===== src/rtl/arith_serial_if.sv =====
// arith_serial_if: valid/ready request and response bundle for arith_serial
interface arith_serial_if #(parameter int WIDTH = 8);
  logic in_valid, in_ready, SUB, out_valid, out_ready, OV;
  logic [WIDTH-1:0] A, B, SUM;
  modport master (output in_valid, A, B, SUB, out_ready, input in_ready, out_valid, SUM, OV);
  modport slave (input in_valid, A, B, SUB, out_ready, output in_ready, out_valid, SUM, OV);
endinterface


===== src/rtl/arith_serial.sv =====
// arith_serial: bit-serial two's-complement adder/subtractor, LSB first, valid/ready handshakes
module arith_serial #(
  parameter int WIDTH = 8
) (
  input logic clk,
  input logic rst,
  arith_serial_if.slave s
);
  localparam int CW = $clog2(WIDTH);
  typedef enum logic [1:0] {IDLE, CALC, DONE} state_t;
  state_t state_q, state_d;
  logic [WIDTH-1:0] a_q, a_d, b_q, b_d, r_q, r_d, sum_q, sum_d;
  logic [CW-1:0] cnt_q, cnt_d;
  logic carry_q, carry_d, ov_q, ov_d, sum_bit, carry_out, last, accept;
  assign last = cnt_q == CW'(WIDTH - 1);
  assign accept = state_q == IDLE && s.in_valid;
  // state register
  always_ff @(posedge clk) state_q <= rst ? IDLE : state_d;
  // datapath registers: operand shifters, result shifter, carry, bit counter, held result
  always_ff @(posedge clk) begin
    if (rst) begin
      a_q <= '0;
      b_q <= '0;
      r_q <= '0;
      sum_q <= '0;
      cnt_q <= '0;
      carry_q <= 1'b0;
      ov_q <= 1'b0;
    end else begin
      a_q <= a_d;
      b_q <= b_d;
      r_q <= r_d;
      sum_q <= sum_d;
      cnt_q <= cnt_d;
      carry_q <= carry_d;
      ov_q <= ov_d;
    end
  end
  // next state: accept in IDLE, finish after the MSB, release on response handshake
  always_comb
    state_d = accept ? CALC :
              (state_q == CALC && last) ? DONE :
              (state_q == DONE && s.out_ready) ? IDLE : state_q;
  // one full-adder step per CALC cycle; subtraction is A + ~B with carry-in 1
  always_comb begin
    sum_bit = a_q[0] ^ b_q[0] ^ carry_q;
    carry_out = (a_q[0] & b_q[0]) | (a_q[0] & carry_q) | (b_q[0] & carry_q);
    a_d = a_q;
    b_d = b_q;
    r_d = r_q;
    cnt_d = cnt_q;
    carry_d = carry_q;
    sum_d = sum_q;
    ov_d = ov_q;
    if (accept) begin
      a_d = s.A;
      b_d = s.B ^ {WIDTH{s.SUB}};
      r_d = '0;
      cnt_d = '0;
      carry_d = s.SUB;
    end else if (state_q == CALC) begin
      a_d = a_q >> 1;
      b_d = b_q >> 1;
      r_d = {sum_bit, r_q[WIDTH-1:1]};
      cnt_d = cnt_q + 1'b1;
      carry_d = carry_out;
      sum_d = last ? r_d : sum_q;
      ov_d = last ? carry_q ^ carry_out : ov_q;
    end
  end
  // handshake flags decode the state register only
  always_comb begin
    s.in_ready = state_q == IDLE;
    s.out_valid = state_q == DONE;
    s.SUM = sum_q;
    s.OV = ov_q;
  end
endmodule


===== src/flat_wrapper.sv =====
// flat-port wrapper written by rule: the top's interface ports become plain ports
module arith_serial_flat 
#(
  parameter int WIDTH = 8
)
  (clk, rst, s_in_valid, s_A, s_B, s_SUB, s_out_ready, s_in_ready, s_out_valid, s_SUM, s_OV);
  arith_serial_if #(.WIDTH(WIDTH)) s_i ();
  input logic clk;
  input logic rst;
  input wire logic [$bits(s_i.in_valid)-1:0] s_in_valid;
  input wire logic [$bits(s_i.A)-1:0] s_A;
  input wire logic [$bits(s_i.B)-1:0] s_B;
  input wire logic [$bits(s_i.SUB)-1:0] s_SUB;
  input wire logic [$bits(s_i.out_ready)-1:0] s_out_ready;
  output wire logic [$bits(s_i.in_ready)-1:0] s_in_ready;
  output wire logic [$bits(s_i.out_valid)-1:0] s_out_valid;
  output wire logic [$bits(s_i.SUM)-1:0] s_SUM;
  output wire logic [$bits(s_i.OV)-1:0] s_OV;
  assign s_i.in_valid = s_in_valid;
  assign s_i.A = s_A;
  assign s_i.B = s_B;
  assign s_i.SUB = s_SUB;
  assign s_i.out_ready = s_out_ready;
  assign s_in_ready = s_i.in_ready;
  assign s_out_valid = s_i.out_valid;
  assign s_SUM = s_i.SUM;
  assign s_OV = s_i.OV;
  arith_serial #(.WIDTH(WIDTH)) u_core (.clk(clk), .rst(rst), .s(s_i));
endmodule

===== config.mk =====
export PLATFORM = ihp-sg13g2
export DESIGN_NAME = arith_serial_flat
export DESIGN_NICKNAME = d
export VERILOG_FILES = /design/src/rtl/arith_serial_if.sv /design/src/rtl/arith_serial.sv /design/src/flat_wrapper.sv
export SDC_FILE = /design/constraint.sdc
export NUM_CORES = 1
export LEC_CHECK = 0
export ABC_CLOCK_PERIOD_IN_PS = 2480
export BUFFER_PORTS_ARGS = -buffer_cell sg13g2_buf_2
export CORE_MARGIN = 20
export CORE_UTILIZATION = 35
export DETAILED_ROUTE_END_ITERATION = 8
export GPL_ROUTABILITY_DRIVEN = 0
export HOLD_SLACK_MARGIN = 0.05
export SLEW_MARGIN = 10
export SYNTH_ARGS = -nofsm -noshare
export SYNTH_HDL_FRONTEND = slang
export SYNTH_SLANG_ARGS = --single-unit

===== constraint.sdc =====
create_clock -name clk -period 2.48 [get_ports clk]
set_clock_uncertainty 0.2 [all_clocks]
set_input_delay 0.124 -clock clk [delete_from_list [all_inputs] [get_ports clk]]
set_output_delay 0.124 -clock clk [all_outputs]
set_load 0.005 [all_outputs]

Word level (Yosys, flattened, before mapping):

Index checks and enable logic that the tools add are counted.

* $lt $le $gt $ge: 0
* add/sub/neg operators: 1
* equality and inequality tests: 3
* shift operators: 0
* $mul: 0
* reductions and logical operators: 9
* multiplexer cells: 9
* bitwise logic cells: 10
* div/mod/pow operators: 0

Operator list (count)
* 2-to-1 mux 8 bit: 4
* XOR 8 bit: 1
* 2-to-1 mux 2 bit: 2
* nonzero test 2 bit: 2
* adder 3 x 1 -> 3 bit (second input constant): 1
* AND 1 bit: 3
* equality test 3 bit (second input constant): 1
* logical AND 1 bit: 3
* 2-to-1 mux 1 bit: 3
* AND reduction 3 bit: 1
* nonzero test 3 bit: 1
* XOR 1 bit: 3
* equality test 2 x 1 -> 1 bit (second input constant): 1
* equality test 2 bit (second input constant): 1
* logical NOT 2 bit: 1
* bitwise OR 1 bit: 2
* OR reduction 2 bit: 1
* NOT 1 bit: 1

* input bits: 21
* memories kept: 0
* register bits: 39
* bits in read-only memories: 0
* output and inout port bits: 11
* bits in writable memories: 0
* word-level logic and storage cells: 41
* bits in latches: 0

Longest topological paths before layout:

Gate-level depths: netlist of the first run.

* word-level depth: 5
* mapped depth: 6

Worst setup path after synthesis of the first run:

No wires, ideal clock.

* kind: reg-to-reg
* from: register u_core.state_q[0]
* to: register u_core.ov_q, in the netlist u_core.s.OV
* required time: 2.154 ns
* path slack: 1.417 ns
* buffers on the path: 2
* setup time: 0.126 ns
* arrival: 0.737 ns
* cell stages (with the launch flop): 7
* clock period less this slack: 1.063 ns
* path through: dfrbpq_1 buf_8 nor2b_2 and4_1 buf_4 nor2_1 nor3_2

* cells in the longest elaborated chain, start to end: 4
* elaborated cells on any way between the ends: 5

RTL lines
* start: declaration: line arith_serial.sv:11 `state_t state_q, state_d;`
* start signal: assignment: line arith_serial.sv:18 `always_ff @(posedge clk) state_q <= rst ? IDLE : state_d;`
* logical NOT 2 bit: line arith_serial.sv:16 `assign accept = state_q == IDLE && s.in_valid;`
* logical AND 1 bit: line arith_serial.sv:16
* NOT 1 bit (no source line)
* AND reduction 3 bit (no source line) *
* end signal: assignment: line arith_serial.sv:36 `ov_q <= ov_d;`
* end: declaration: line arith_serial.sv:14 `logic carry_q, carry_d, ov_q, ov_d, sum_bit, carry_out, last, accept;`

Every way passes the cells marked *; elsewhere a longest branch is shown, timed or not.
A chain may end at the register's enable or synchronous reset.

Worst setup path in the final report of the first run:

* from: register u_core.state_q[1]
* to: register u_core.a_q[7]

* cells in the longest elaborated chain, start to end: 3
* elaborated cells on any way between the ends: 5

RTL lines
* logical NOT 2 bit: line arith_serial.sv:16
* logical AND 1 bit: line arith_serial.sv:16
* 2-to-1 mux 8 bit or nonzero test 2 bit (tied branches)
* end signal: assignment: line arith_serial.sv:22 `a_q <= '0;`
* end signal: assignment: line arith_serial.sv:30 `a_q <= a_d;`
* end: declaration: line arith_serial.sv:12 `logic [WIDTH-1:0] a_q, a_d, b_q, b_d, r_q, r_d, sum_q, sum_d;`

Parallel ways exist; a longest one is shown, timed or not.

==> summary.txt, run 1 <==
Remaining global-route overflow -> 0
CP max stage cell -> dlygate4sd3_1
Hold EP -> u_core.s.SUM[1]
Layout Nets -> 337
Post-CTS Resized -> 0
H-tree depth -> 3
# port buffers -> 31
Minimum clock period -> 1.875 ns
Synth Instances -> 212
Commonest non-fill, non-tap cells in the layout -> dfrbpq_1, tiehi, nand2_1
Site row count -> 25
Die Ht -> 140.3 um
DIE WIDTH -> 140.3 um
Warnings, synthesis -> 1
Crit path DAT -> 1.78 ns
Storage element area -> 0.001862 mm^2
R2R Setup Slk -> 0.60 ns
Number of max-slew violations in the final report -> 0
Die area -> 0.01967 mm^2
Setup repair bufs after CTS -> 0
ANT nets after route -> 0
Max-fanout violation count -> 0
Slew @ Worst Pin -> 0.2836 ns
Number of tapcells -> 0
Sequential area share after synthesis -> 52.92%
Crit-path max FO -> 8
CP Capture Type -> register
CTS Buffer Depth -> 2
Max-cap violation count -> 0
Final period utilization -> 75.62%
Setup violators final -> 0
Fmax -> 0.5332 GHz
Worst hold path type -> reg2reg
Filler cells -> 556
Max stage delay on crit path -> 0.39 ns
Clock Latency Late Sink -> 0.22 ns
First-pass GRT wire length -> 10,480 um
Core area -> 0.009435 mm^2
Worst Setup Path Type -> reg2reg
Multi-input gate area -> 0.001475 mm^2
Starting Density -> 37.29%
DRC violations left -> 0
Boundary pin count -> 32
Clock sink count -> 38
Vias in the first global route -> 1,720
Drt first pass iters -> 4
CP startpoint kind -> register
Crit Reg-Reg Endpoint -> u_core.a_q[7]
Mapped Area -> 0.003518 mm^2
RSZ-0062 raised after global routing -> no
Required time worst endpoint -> 2.39 ns
Worst r2r path cells -> 8
Dpl hpwl -> 4781 um
Initial antenna violation count -> 0
Worst vdd ir -> 2.001 mV
Worst reg2reg startpoint -> u_core.state_q[1]
Via-per-instance ratio -> 5.209
Final Core Density -> 48.38%
Cells on Worst Hold Path -> 2
# hold bufs at CTS -> 25
CTS root buf -> buf_4
CTS tree -> done
Vias post-DR -> 1,646
Setup TNS -> 0 ns
Ant diodes -> 0
Initial DRC count -> 76
DP Cell Count -> 280
Detailed-route wire length per cell -> 20.78 um
Final WL -> 6565 um
Fin cells -> 316
Worst hold start -> u_core.s.SUM[1]
Share of layout cells above drive strength 1 -> 13.92%
Final Hold Fails -> 0
Yosys reg bits -> 38
P per Cell Area -> 279.9 mW/mm^2
Normalized max-slew margin -> 88.69%
Clk slew on worst S/H paths -> 0.04 ns
Outcome -> finished, final reports clean
GRT Overall Usage -> 4.793%
Leak -> 326.7 nW
Synthesized area per cell -> 16.59 um^2
CP Cell Sequence -> buf_1 -> buf_1 -> nand3b_1 -> dlygate4sd3_1 -> a21oi_1 -> dlygate4sd3_1 -> a21oi_1 -> nor2_1
P&R area growth vs syn -> 29.76%
Distinct cells, synth -> 26
Pin count of the biggest net entering global routing -> 9
CTS Buf Count -> 9
==> cell families (layout without fill, tap and decap cells) <==
kind of cell,count (synthesis),count (layout),synth area share [%]
AOI/OAI and AO/OA,47,47,12.63
and+or+nand+nor,96,96,23.93
DFF,38,38,52.92
other,1,38,0.2063
xor gates and xnor gates,13,13,5.364
buffers and inverters,17,84,4.952
==> registers in the layout, indices dropped and copies added, names as in the netlist <==
name,count
u_core.r_q,7
u_core.a_q,8
u_core.state_q,2
u_core.s.SUM,8
u_core.cnt_q,3
u_core.b_q,8
u_core.s.OV,1
u_core.carry_q,1
==> critical path, delay by kind of cell, from the launching register on <==
kind / cells / cell delay, ns
simple gates: 2 / 0.13
buf+inv: 4 / 1.08
flops: 1 / 0.22
compound gates: 2 / 0.13
==> layer usage <==
layer	vias up	GRT usage [%]	routed length, um
Metal2	722	13.24	3802
Metal5	-	0	0
Metal4	0	0	53
Metal1	912	-	-
Metal3	12	6.749	2709
==> area by class of cell <==
type                    count  share of cell area [%]
flip-flops and latches     38                   40.78
inverters                   1                  0.1192
clock inverters             2                  0.2385
clock buffers               9                   2.862
multi-input cells         156                   32.31
tie cells                  38                   6.041
repair buffers             72                   17.65
==> where the power goes <==
| group | internal, W | total, W | switching [W] |
|---|---|---|---|
| logic | 0.0000691 | 0.000129 | 0.0000602 |
| clock network | 0.000135 | 0.000278 | 0.000142 |
| registers | 0.000859 | 0.000871 | 0.0000120 |
==> worst max path at each step <==
| stage | from | end | slack, ns | cells past startpoint |
|---|---|---|---|---|
| 2_1_floorplan | u_core.state_q[0] | u_core.s.OV | 1.42 | 6 |
| 3_5_place_dp | u_core.state_q[0] | u_core.s.SUM[5] | 0.96 | 6 |
| 4_1_cts | u_core.state_q[1] | u_core.a_q[7] | 0.61 | 8 |
| 5_1_grt | u_core.state_q[1] | u_core.a_q[7] | 0.48 | 8 |
| 3_3_place_gp | u_core.state_q[0] | u_core.s.SUM[4] | 1.00 | 6 |
| 6_report | u_core.state_q[1] | u_core.a_q[7] | 0.60 | 8 |
==> stage by stage <==
stage | instance area (um^2) | power [W] | worst slack (ns) | hold WS, ns
global placement | 4015 | 0.0009781 | 1.002 | 0.08745
CTS | 4565 | 0.001282 | 0.6075 | 0.1009
detailed placement | 4015 | 0.0009807 | 0.9554 | 0.09005
finish | 4565 | 0.001278 | 0.6046 | 0.09980
floorplan | 3787 | 0.0009537 | 1.417 | 0.07320
global route | 4565 | 0.001322 | 0.4776 | 0.1124
==> Yosys cell counts (all sizes together) <==
| cell | instances | share of area, % |
|---|---|---|
| dfrbpq | 38 | 53 |
| nand2 | 32 | 6.6 |
| a21oi | 27 | 7.0 |
| nor2 | 18 | 3.8 |
| nand2b | 17 | 4.4 |
| buf | 16 | 4.8 |
| a22oi | 10 | 3.1 |
| nand3b | 10 | 3.6 |
| o21ai | 10 | 2.6 |
| xor2 | 10 | 4.1 |
| nor3 | 8 | 2.3 |
| nor2b | 4 | 1.2 |
| or2 | 3 | 0.77 |
| xnor2 | 3 | 1.2 |
| and2 | 1 | 0.26 |
| and4 | 1 | 0.41 |
| inv | 1 | 0.15 |
| nand3 | 1 | 0.26 |
| nand4 | 1 | 0.31 |
| tiehi | 1 | 0.21 |
Note: power is estimated with default switching activity, not from simulation.
==> run 2: changes to the inputs <==
- ABC_AREA: default -> 1
- ABC_CLOCK_PERIOD_IN_PS: 2480 -> 1790
- clock period: 2.48 -> 1.79 ns (I/O delays scaled with it)
==> run 2 against run 1 <==
Utilization down 0.21 points; clock power up 35%; largest cell class unchanged; final cell count up 4.7%; sequential share of layout area about the same; register-to-register slack worse by 0.32 ns; power up 35%; non-clock buffer count down 5; combinational power up 23%; synthesized area up 1.4%; wire length down 4.2%.
==> summary.txt, run 2 <==
Outcome -> finished, final reports clean
Dpl hpwl -> 4709 um
CTS root buf -> buf_4
Worst reg2reg startpoint -> u_core.state_q[0]
Final period utilization -> 84.25%
Top cell type's share of synthesized area -> 52.19%
Max-cap violation count -> 0
Via-per-instance ratio -> 4.822
Clock Latency Late Sink -> 0.22 ns
Drt first pass iters -> 4
Worst Setup Path Type -> in2reg
DRC violations left -> 0
Clock sink count -> 38
Max-fanout violation count -> 0
Normalized max-slew margin -> 87.39%
Most common cell after layout, fill and taps aside -> nand2_1
Commonest cells in the netlist -> nand2_1, dfrbpq_1, a21oi_1
Synthesized area per cell -> 15.71 um^2
Post-CTS Resized -> 0
Initial antenna violation count -> 0
Pre-CTS WS -> 0.4901 ns
CTS Buffer Depth -> 2
CP startpoint -> s_in_valid
Distinct cells, synth -> 23
First-pass GRT wire length -> 10,000 um
Slew @ Worst Pin -> 0.3161 ns
Mapped Area -> 0.003567 mm^2
Sequential area share after synthesis -> 52.19%
Boundary pin count -> 32
Site row count -> 25
H-tree depth -> 3
Final WL -> 6288 um
Remaining global-route overflow -> 0
P&R area growth vs syn -> 28.03%
Final Hold Fails -> 0
Worst vdd ir -> 3.198 mV
Setup repair bufs after CTS -> 0
Die Ht -> 141.0 um
Yosys reg bits -> 38
Number of max-slew violations in the final report -> 0
P per Cell Area -> 378.9 mW/mm^2
GRT Overall Usage -> 4.629%
Required time worst endpoint -> 1.70 ns
Layout Nets -> 352
Minimum clock period -> 1.508 ns
CP startpoint kind -> primary input
Crit path DAT -> 1.42 ns
Final Cell Area -> 0.004567 mm^2
Worst hold start -> u_core.b_q[7]
Main flop type after synthesis -> dfrbpq_1
Detailed-route wire length per cell -> 19.00 um
Worst hold path type -> reg2reg
Share of layout cells above drive strength 1 -> 19.03%
Warnings, synthesis -> 1
Pin count of the biggest net entering global routing -> 9
Metal4 wire len -> 125 um
DIE WIDTH -> 141.0 um
Area contributors post-synth -> dfrbpq_1, nand2_1, a21oi_1, nor2b_1, nor2_1
Initial DRC count -> 56
Clk slew on worst S/H paths -> 0.04 ns
Setup TNS -> 0 ns
Final Core Density -> 48.17%
Area leader, netlist -> dfrbpq_1
# port buffers -> 31
CP Capture Type -> register
Commonest non-fill, non-tap cells in the layout -> nand2_1, dfrbpq_1, tiehi
Fmax -> 0.6631 GHz
CTS tree -> done
ANT nets after route -> 0
Crit-path max FO -> 6
Starting Density -> 37.63%
Core area -> 0.009480 mm^2
Area after DPL -> 0.004082 mm^2
Fin cells -> 331
Metal3 WL -> 2712 um
Die area -> 0.01987 mm^2
Final worst slack -> 0.2819 ns
Metal2 WL -> 3450 um
CTS Buf Count -> 9
RSZ-0062 raised after global routing -> no
DP Cell Count -> 299
Count leader, synth -> nand2_1
Ant diodes -> 0
Leak -> 324.4 nW
Synth Instances -> 227
Vias post-DR -> 1,596
Setup violators final -> 0
Vias in the first global route -> 1,665
Number of tapcells -> 0
[run 2: cell count changes in the layout (fill, tap and decap cells not counted), moves of 7 or more]
cell / previous run / this run
nor2_2: 1 / 9
inv_1: 3 / 17
nand2_1: 32 / 45
nand3b_1: 10 / 0
a22oi_1: 10 / 1
nor3_2: 1 / 8
nor2b_1: 2 / 20
nand2b_1: 17 / 0
[run 2: worst max-delay path, cell delays in order]
cell	delay (ns)
dlygate4sd3_1	0.36
buf_2	0.08
o21ai_1	0.26
nand2_1	0.10
nor2b_1	0.09
nor2_1	0.05
dlygate4sd3_1	0.37
[run 2: per-layer routing]
| metal | track usage, % | share of wire (%) |
|---|---|---|
| Metal5 | 0 | 0 |
| Metal4 | 0.2612 | 2.0 |
| Metal3 | 7.260 | 43 |
| Metal2 | 11.56 | 55 |
[run 2: repair_timing]
action | 4_1_cts | 5_1_grt
endpoints found under the hold margin | 27 | 0
hold buffers | 21 | 0
setup endpoints to repair | 0 | 0
[run 2: per-stage QoR]
stage          total power, W  hold slack [ns]
2_1_floorplan        0.001300          0.01275
3_3_place_gp         0.001336          0.08723
3_5_place_dp         0.001339          0.09652
4_1_cts              0.001743           0.1095
5_1_grt              0.001797           0.1244
6_report             0.001731           0.1074
[run 2: worst paths after layout]
kind / endpoint / slack (ns) / cells past startpoint
worst min-delay path: u_core.b_q[7] / 0.11 / 2
worst max register to register: u_core.a_q[0] / 0.28 / 8
worst max-delay path: u_core.a_q[0] / 0.28 / 7
worst min register to register: u_core.b_q[7] / 0.11 / 2
[run 2: layout make-up]
class	instances	area, um^2
clock buffers	9	130.6
inverters	19	117.9
fillers	581	4913
clock inverters	2	10.89
multi-input cells	158	1437
tie cells	38	275.8
flip-flops and latches	38	1862
repair buffers	67	733.0
[run 2: cell families after synthesis]
family                 synth area share, %
AND/OR/NAND/NOR                      27.47
buffers and inverters                7.325
other                               0.2035
flip-flops                           52.19
XOR/XNOR                             3.255
AO/OA/AOI/OAI                        9.562
[run 2: where the power goes]
part / switching, W / internal (W)
combinational: 0.0000816 / 0.0000773
clock: 0.000187 / 0.000187
sequential: 0.0000119 / 0.00118
total: 0.000281 / 0.00145
==> run 3: changes to the inputs <==
- ABC_CLOCK_PERIOD_IN_PS: 1790 -> 1500
- clock period: 1.79 -> 1.5 ns (I/O delays scaled with it)
==> run 3 against run 2 <==
Sequential power grew 19%; highest routed layer unchanged; register-to-register slack is essentially flat; worst setup slack lost 0.057 ns; critical endpoint is now u_core.b_q[0].
==> summary.txt, run 3 (synthesis results as in run 2) <==
Vias post-DR -> 1,610
Number of tapcells -> 0
Logic gate share of total power -> 9.3%
Worst Setup Path Type -> in2reg
CTS tree -> done
Crit-path max FO -> 3
Leak -> 327.8 nW
Die Ht -> 141.0 um
Vias in the first global route -> 1,740
Power Total -> 0.002072 W
Slew @ Worst Pin -> 0.1984 ns
Initial antenna violation count -> 0
Fin Hold WS -> 0.1046 ns
Filler cells -> 562
Sequential share of power -> 68.9%
DRC violations left -> 0
Die area -> 0.01987 mm^2
Metal4 wire len -> 127 um
Minimum clock period -> 1.275 ns
GRT Overall Usage -> 4.629%
Ant diodes -> 0
H-tree depth -> 3
CTS Buffer Depth -> 2
Dpl hpwl -> 4494 um
Detailed-route wire length per cell -> 18.18 um
Required time worst endpoint -> 1.40 ns
Max Used Layer -> Metal4
Metal3 WL -> 2723 um
Outcome -> finished, final reports clean
Clock sink count -> 38
P per Cell Area -> 449.9 mW/mm^2
DIE WIDTH -> 141.0 um
Via-per-instance ratio -> 4.792
First-pass GRT wire length -> 10,200 um
Normalized max-slew margin -> 92.09%
Drt first pass iters -> 4
Commonest non-fill, non-tap cells in the layout -> nand2_1, dfrbpq_1, tiehi
RSZ-0062 raised after global routing -> no
Setup TNS -> 0 ns
Site row count -> 25
Final Core Density -> 48.57%
Fin cells -> 336
Final WL -> 6109 um
Most common cell after layout, fill and taps aside -> nand2_1
Core area -> 0.009480 mm^2
Pin count of the biggest net entering global routing -> 9
Remaining global-route overflow -> 0
Fmax -> 0.7844 GHz
Setup violators final -> 0
Sw Ratio -> 16.36%
Max-cap violation count -> 0
DP Cell Count -> 300
CP Capture Type -> register
P_int -> 0.001733 W
P&R area growth vs syn -> 29.09%
Starting Density -> 37.63%
Final period utilization -> 84.99%
Cells on Worst Hold Path -> 2
Number of max-slew violations in the final report -> 0
Clock Latency Late Sink -> 0.22 ns
Worst vdd ir -> 5.726 mV
Boundary pin count -> 32
Metal2 WL -> 3258 um
Clock share of power -> 21.8%
CP startpoint kind -> primary input
Sw power -> 0.0003389 W
CTS root buf -> buf_4
CTS Buf Count -> 9
# port buffers -> 31
Crit path DAT -> 1.18 ns
Final Hold Fails -> 0
Worst hold path type -> reg2reg
Max-fanout violation count -> 0
Clk slew on worst S/H paths -> 0.04 ns
ANT nets after route -> 0
Layout Nets -> 357
Worst r2r path cells -> 6
Initial DRC count -> 70
Share of layout cells above drive strength 1 -> 19.05%
-- run 3: power by group through the flow --
stage          registers, W  clock network (W)  logic [W]
2_1_floorplan       0.00144                  0   0.000111
3_3_place_gp        0.00144                  0   0.000152
3_5_place_dp        0.00144                  0   0.000154
4_1_cts             0.00143           0.000473   0.000191
5_1_grt             0.00143           0.000507   0.000219
6_report            0.00143           0.000452   0.000192
-- run 3: stage by stage --
| step | cell area, um^2 | worst slack (ns) |
|---|---|---|
| after CTS | 4590 | 0.01393 |
| after detailed placement | 4090 | 0.2839 |
| after floorplan | 3836 | 0.4599 |
| after global routing | 4605 | 0.1307 |
| final | 4605 | 0.2251 |
| after global placement | 4090 | 0.3275 |
-- run 3: final cells by class --
| cell class | count | area (um^2) | area share [%] |
|---|---|---|---|
| Inverter | 19 | 117.9 | 2.561 |
| Multi-Input combinational cell | 158 | 1437 | 31.21 |
| Timing Repair Buffer | 72 | 771.1 | 16.75 |
| Tie cell | 38 | 275.8 | 5.989 |
| Sequential cell | 38 | 1862 | 40.43 |
| Clock buffer | 9 | 130.6 | 2.837 |
| Clock inverter | 2 | 10.89 | 0.2364 |
-- run 3: routing by layer --
layer / up-vias / GRT usage, %
Metal4: 0 / 0
Metal5: - / 0
Metal3: 26 / 7.350
Metal2: 661 / 11.70
Metal1: 923 / -
-- run 3: repair_timing --
action | 4_1_cts | 5_1_grt
endpoints found under the hold margin | 31 | 0
hold buffers | 22 | 0
gates resized for setup | 0 | 1
endpoints found under the setup margin | 0 | 1
setup buffers | 0 | 4
-- run 3: worst paths after layout --
path / from / end / slack [ns]
worst max-delay path: s_SUB / u_core.b_q[0] / 0.23
worst min-delay path: u_core.b_q[2] / u_core.b_q[2] / 0.10
worst max register to register: u_core.state_q[0] / u_core.s.SUM[6] / 0.28
worst min register to register: u_core.b_q[2] / u_core.b_q[2] / 0.10
-- run 3: worst max-delay path, stage by stage --
cell and delay (ns):
dlygate4sd3_1 0.37, buf_2 0.10, xor2_1 0.10, dlygate4sd3_1 0.39
a21oi_1 0.09, a21oi_1 0.06
